## src/rtl/ret_addr_stack.sv

```systemverilog
// LIFO return-address stack feeding the PC next-address mux on call/return.
// Optional build macro RET_STACK_WRAP_EN: push on full overwrites the oldest entry.
module ret_addr_stack #(
  parameter int AW    = 10,
  parameter int DEPTH = 8,
  parameter int CW    = 4
) (
  input  logic          clk,
  input  logic          reset,
  input  logic          push,
  input  logic          pop,
  input  logic [AW-1:0] pc_in,
  input  logic          clr_err,
  output logic [AW-1:0] ret_addr,
  output logic          empty,
  output logic          full,
  output logic [CW-1:0] count,
  output logic          overflow,
  output logic          underflow
);

  localparam int SPW = $clog2(DEPTH);

  logic [AW-1:0]  mem_q [DEPTH];
  logic [SPW-1:0] sp_q, sp_d;
  logic [CW-1:0]  count_q, count_d;
  logic           ovf_q, ovf_d;
  logic           unf_q, unf_d;
  logic [SPW-1:0] top_idx_s;
  logic           wr_en_s;
  logic [SPW-1:0] wr_idx_s;
  logic           ovf_set_s;
  logic           unf_set_s;

  assign top_idx_s = sp_q - SPW'(1);
  assign empty     = (count_q == CW'(0));
  assign full      = (count_q == CW'(DEPTH));
  assign count     = count_q;
  assign overflow  = ovf_q;
  assign underflow = unf_q;
  assign ret_addr  = empty ? AW'(0) : mem_q[top_idx_s];

  // Next-state decode: push/pop/replace actions and sticky error events
  always_comb begin
    sp_d      = sp_q;
    count_d   = count_q;
    wr_en_s   = 1'b0;
    wr_idx_s  = sp_q;
    ovf_set_s = 1'b0;
    unf_set_s = 1'b0;
    if (push && !pop) begin
      if (!full) begin
        wr_en_s = 1'b1;
        sp_d    = sp_q + SPW'(1);
        count_d = count_q + CW'(1);
      end else begin
        ovf_set_s = 1'b1;
`ifdef RET_STACK_WRAP_EN
        wr_en_s   = 1'b1;
        sp_d      = sp_q + SPW'(1);
`else
        wr_en_s   = 1'b0;
`endif
      end
    end else if (pop && !push) begin
      if (!empty) begin
        sp_d    = sp_q - SPW'(1);
        count_d = count_q - CW'(1);
      end else begin
        unf_set_s = 1'b1;
      end
    end else if (push && pop) begin
      // Return-then-call: the old top was consumed this cycle, so overwrite it in place
      if (!empty) begin
        wr_en_s  = 1'b1;
        wr_idx_s = top_idx_s;
      end else begin
        unf_set_s = 1'b1;
      end
    end else begin
      sp_d    = sp_q;
      count_d = count_q;
    end

    if (ovf_set_s) begin
      ovf_d = 1'b1;
    end else if (clr_err) begin
      ovf_d = 1'b0;
    end else begin
      ovf_d = ovf_q;
    end

    if (unf_set_s) begin
      unf_d = 1'b1;
    end else if (clr_err) begin
      unf_d = 1'b0;
    end else begin
      unf_d = unf_q;
    end
  end

  // Control state: pointer, depth and sticky flags
  always_ff @(posedge clk or negedge reset) begin
    if (!reset) begin
      sp_q    <= SPW'(0);
      count_q <= CW'(0);
      ovf_q   <= 1'b0;
      unf_q   <= 1'b0;
    end else begin
      sp_q    <= sp_d;
      count_q <= count_d;
      ovf_q   <= ovf_d;
      unf_q   <= unf_d;
    end
  end

  // Entry storage is deliberately left out of reset
  always_ff @(posedge clk) begin
    if (wr_en_s) begin
      mem_q[wr_idx_s] <= pc_in;
    end
  end

endmodule

```

## config.mk

```make
export PLATFORM = asap7
export DESIGN_NAME = ret_addr_stack
export DESIGN_NICKNAME = d
export VERILOG_FILES = /design/src/rtl/ret_addr_stack.sv
export SDC_FILE = /design/constraint.sdc
export NUM_CORES = 1
export LEC_CHECK = 0
export BUFFER_PORTS_ARGS = -buffer_cell BUFx2_ASAP7_75t_R
export CAP_MARGIN = 15
export CORE_UTILIZATION = 51
export CORNER = BC
export DETAILED_ROUTE_END_ITERATION = 8
export PLACE_DENSITY_LB_ADDON = 0.2
export SLEW_MARGIN = 20
export SYNTH_ARGS = -nofsm -noshare
export SYNTH_HDL_FRONTEND = slang
export SYNTH_SLANG_ARGS = --single-unit
```

## constraint.sdc

```tcl
# times in ps, capacitances in fF
create_clock -name clk -period 253 [get_ports clk]
set_input_delay 0 -clock clk [delete_from_list [all_inputs] [get_ports clk]]
set_output_delay 0 -clock clk [all_outputs]
set_load 1 [all_outputs]
```

# Yosys cells after proc, flatten, opt, wreduce, memory -nomap -nowiden
# Memory sizes are Yosys's and may differ from the RTL's.
# Cells that the tools add are included.
totals:
  out_inout_bits: 18
  input_bits: 15
  reg_bits: 9
  word_cells: 51
  mem_count: 1
  mem_bits_rw: 80
memory_table:
  columns: ["name", "depth", "width", "read_ports", "rd_clocked_by_memory_dff", "wr", "line_no", "text"]
  rows:
  - ["mem_q", 8, 10, 1, 0, 1, "24", "logic [AW-1:0] mem_q [DEPTH];"]
op_classes:
  addsub: 4
  n_reduce_logical: 11
  mux: 28
  n_eq_ne: 3
op_table:
  columns: ["operator", "n"]
  rows:
  - ["$mux 3", 7]
  - ["$mux 1", 16]
  - ["$mux 4", 4]
  - ["$mux 10", 1]
  - ["$reduce_bool 2->1", 3]
  - ["$add 4x1->4 const B", 1]
  - ["$eq 4x4->1 const B", 1]
  - ["$logic_not 4->1", 1]
  - ["$sub 4x1->4 const B", 1]
  - ["$add 3x1->3 const B", 1]
  - ["$logic_and 1x1->1", 3]
  - ["$reduce_and 3->1", 1]
  - ["$sub 3x1->3 const B", 1]
  - ["$logic_not 1->1", 2]
  - ["$ne 2x1->1 const B", 1]
  - ["$ne 2x2->1 const B", 1]
  - ["$reduce_and 2->1", 1]

# Depth between registers and ports, before layout
depth:
  ltp_word: 7
  depth_mapped: 9
  ltp_nobuf: 7

# Worst setup path before layout
# No wires, ideal clock.
synth_path:
  path_kind: "register to register"
  startpoint: "register count_q[2] (netlist: count[2])"
  endpoint: "memory mem_q[0][8]"
  t_required_ps: 237.9
  t_arrival_ps: 196.3
  path_buffers: 1
  slack_ps: 41.7
  setup_ps: 15.1
  period_less_slack_ps: 211.3
  stages_incl_launch_ff: 9
  cell_sequence: "DFFASRHQNx1 -> AND3x4 -> NAND2x2 -> INVx4 -> OR3x1 -> AO211x2 -> BUFx6f -> NAND2x1 -> OA21x2"
synth_via:
  elab_chain_cells: 7
  word_cells_on_any_way: 13
  classes_between: "eq/ne (1); mux (11); reduce/logical (1)"
synth_rtl:
  columns: ["item", "line_no", "text"]
  rows:
  - ["start, declared", "26", "logic [CW-1:0] count_q, count_d;"]
  - ["start signal, assigned", "111", "count_q <= count_d;"]
  - ["$logic_not 4->1", "36", "assign empty = (count_q == CW'(0));"]
  - ["$mux 1", "74", "if (!empty) begin"]
  - ["$mux 1", "72", "end else if (push && pop) begin"]
  - ["$mux 1", "65", "end else if (pop && !push) begin"]
  - ["$mux 1", "51", "if (push && !pop) begin"]
  - ["$mux 1", "119", "if (wr_en_s) begin"]
  - ["$mux 1 (not written as such)", "120", "mem_q[wr_idx_s] <= pc_in;"]
  - ["end, declared", "24", null]
# Several ways; a longest one is shown, not always the timed one.

# Final worst setup path
layout_path:
  startpoint: "register count_q[0] (netlist: count[0])"
  endpoint: "memory mem_q[6][5]"
# The elaborated chain is that of the path after synthesis.

==> metrics.md <==
| Metric | Value |
|---|---|
| Status | complete, no violations |
| Finish-stage setup viols | 0 |
| Crit path time final | roughly 250 ps |
| Static leakage | between 40 and 50 nW |
| Share of the synthesized area in the top cell type | a little under two fifths |
| CP peak stage delay | ~52 ps |
| Layout Nets | around 580 |
| Root Driver | BUFx4 |
| Finished Layout Cells | between 600 and 700 |
| DRT antenna net count | 0 |
| Chip Height | roughly 13 µm |
| Fin crit share | 98.33% |
| Footprint of the multi-input gates | 31.62 µm² |
| Share of post-route cells with drive strength above 1 | roughly two fifths |
| CP max stage cell | DFFASRHQNx1 |
| CTS Buffer Depth | 2 |
| Detailed Routing Iterations Pass 1 | 4 |
| Syn. warnings | 1 |
| Worst skew pair latency | 48 ps |
| Critical Path Source Type | flip-flop |
| Crit path launch | count[0] |
| Initial Utilization | roughly 53% |
| I/O Pins | 33 |
| GPL Wtd Cong | ~0.55 |
| Async SR Flop Fraction | 10.11% |
| Sink Count | between 80 and 90 |
| Critical register-to-register path startpoint | count[0] |
| RSZ-0062 raised after global routing | yes |
| Synth Instances | ~470 |
| Antenna fix cells | 0 |
| Sequential share of the synthesized area | between 40% and 50% |
| Pwr Density | approximately 43000 nW/µm² |
| Post-Synthesis Cell Area | between 60 and 70 µm² |
| Type of the worst min-delay path | in2async |
| Vias | between 4000 and 5000 |
| Largest net degree at the start of global routing | 21 |
| DRC | 0 |
| Post-layout util | between 60% and 70% |
| Total of max-cap violations | 0 |
| Top cells by area, synth | DFFHQNx1, NAND2x1, OA21x2 |
| Die area | approximately 170 µm² |
| Yosys reg bits | 89 |
| Max VDD drop | 18.49 mV |
| GR Util All Layers | a little under a tenth |
| First-pass GRT wire length | about 2000 µm |
| 1st-iter DRT viols | between 100 and 150 |
| Slew @ Worst Pin | about 78 ps |
| End of the critical path | mem_q[6][5] |
| Inserted Clock Buffers | 9 |
| Commonest non-fill, non-tap cell in the layout | BUFx2 |
| Ys flop type | DFFHQNx1 |
| Max-slew violations | 0 |
| Vias in the first global route | roughly 4200 |
| Most frequent cells in the layout | BUFx2, DFFHQNx1, NAND2x1 |
| FF-to-FF End | mem_q[6][5] |
| Register area | 26.74 µm² |
| Final hold slack | about 6.6 ps |
| Worst setup EP type | flip-flop |
| Worst r2r path cells | 8 |
| Power, Total | between 3 and 4 mW |
| TritonCTS clock tree | done |
| Via density | roughly 7.0 |
| Total core area | between 100 and 150 µm² |
| FMAX | 4020 MHz |
| HPWL after DPL | roughly 860 µm |
| R2R setup slack | between 4 and 5 ps |
| Worst EP required | roughly 290 ps |
| Data arrival, critical path | 290 ps |
| Dpl cells | between 500 and 600 |
| Fillcell total | 618 |
| H-tree depth | 3 |
| Die Wd | approximately 13 µm |
| Num rows | 40 |
| PortBufs | 32 |
| Crit Path Class | reg2reg |
| Worst Clk Skew | approximately 2.8 ps |
| Clock transition at path regs | between 15 and 20 ps |
| Distinct cells, synth | 35 |
| Rel. slew slack | 75.75% |
| Wirelength per Cell | between 1.5 and 2 µm |
| Cell taking the most area after synthesis | DFFHQNx1 |
| Overflow after GRT | 0 |
| Syn_area_per_cell | approximately 0.13 µm² |
| Final hold viol count | 0 |
| Total Routed Length | 1288 µm |
| Crit path cell chain | AND3x4, NAND2x2, INVx4, OR3x2, AO211x2, NAND2x1, OA21x2, BUFx2 |
| CP max FO | 20 |
| Area Overhead vs Synth | 17.61% |
area by class of cell:
cell class / instances / share of cell area (%)
Multi-Input combinational cell: 305 / 42.91
Sequential cell: 89 / 36.28
Timing Repair Buffer: 104 / 10.72
Tap cell: 80 / 3.165
Clock buffer: 14 / 2.948
Inverter: 47 / 2.849
Clock inverter: 2 / 0.5935
Tie cell: 9 / 0.5341
sequential cells by signal (all words and copies together), names as in the netlist:
name / count
count: 4
mem_q: 80
overflow: 1
sp_q: 3
underflow: 1
stage by stage:
| step | setup TNS (ps) | worst slack, ps | cell area, µm² |
|---|---|---|---|
| floorplan | 0 | 41.66 | 63.01 |
| global placement | 0 | 18.01 | 66.53 |
| detailed placement | 0 | 14.59 | 66.53 |
| CTS | 0 | 6.291 | 73.48 |
| global route | -7.517 | -2.619 | 73.70 |
| finish | 0 | 4.231 | 73.70 |
cell usage after synthesis (7+ instances only):
master	number
DFFHQNx1	80
NAND2x1	72
OA21x2	57
AO21x1	49
INVx1	46
AND3x1	32
AND2x2	17
BUFx2	17
OA211x2	10
AO221x1	9
AOI21x1	9
DFFASRHQNx1	9
AO22x1	8
OA222x2	7
metal layers:
| metal | wire (µm) | global-route usage (%) |
|---|---|---|
| M6 | 0 | 0 |
| M3 | 608 | 18.33 |
| M5 | 37 | 3.082 |
| M4 | 112 | 2.345 |
| M7 | 0 | 0 |
| M2 | 529 | 23.33 |
report_power, final:
part	internal [mW]	switching, mW
sequential	0.964	0.160
combinational	0.859	0.727
clock	0.234	0.194
logic make-up after synthesis:
kind of cell             synth area share, %
AO/OA/AOI/OAI                          28.57
AND/OR/NAND/NOR                        19.43
flip-flops                             42.67
buffers and inverters                  7.143
XOR/XNOR                               1.792
adder cells (fa/ha/maj)               0.3257
other                                0.06980
critical path, delay by kind of cell (launching register included):
family                 cells  cell delay [ps]
and+or+nand+nor            4               93
buffers and inverters      2               28
DFF                        1               52
AOI/OAI and AO/OA          2               57
what timing repair did:
action                                  4_1_cts  5_1_grt
hold buffers                                 54        0
setup buffers                                 4        0
resized for setup                             0        4
pin swaps                                     0        0
endpoints found under the hold margin        92        0
endpoints found under the setup margin       10        7
gates cloned                                  0        0
worst min-delay path by stage:
stage | depth (start not counted) | slack, ps | endpoint | startpoint
finish | 6 | 7 | count[2] | reset
CTS | 5 | 2 | overflow | pop
global placement | 1 | 5 | count[2] | reset
global route | 5 | 5 | underflow | pop
detailed placement | 1 | 5 | count[2] | reset
floorplan | 0 | -17 | count[0] | reset
(Power assumes the default switching activity.)
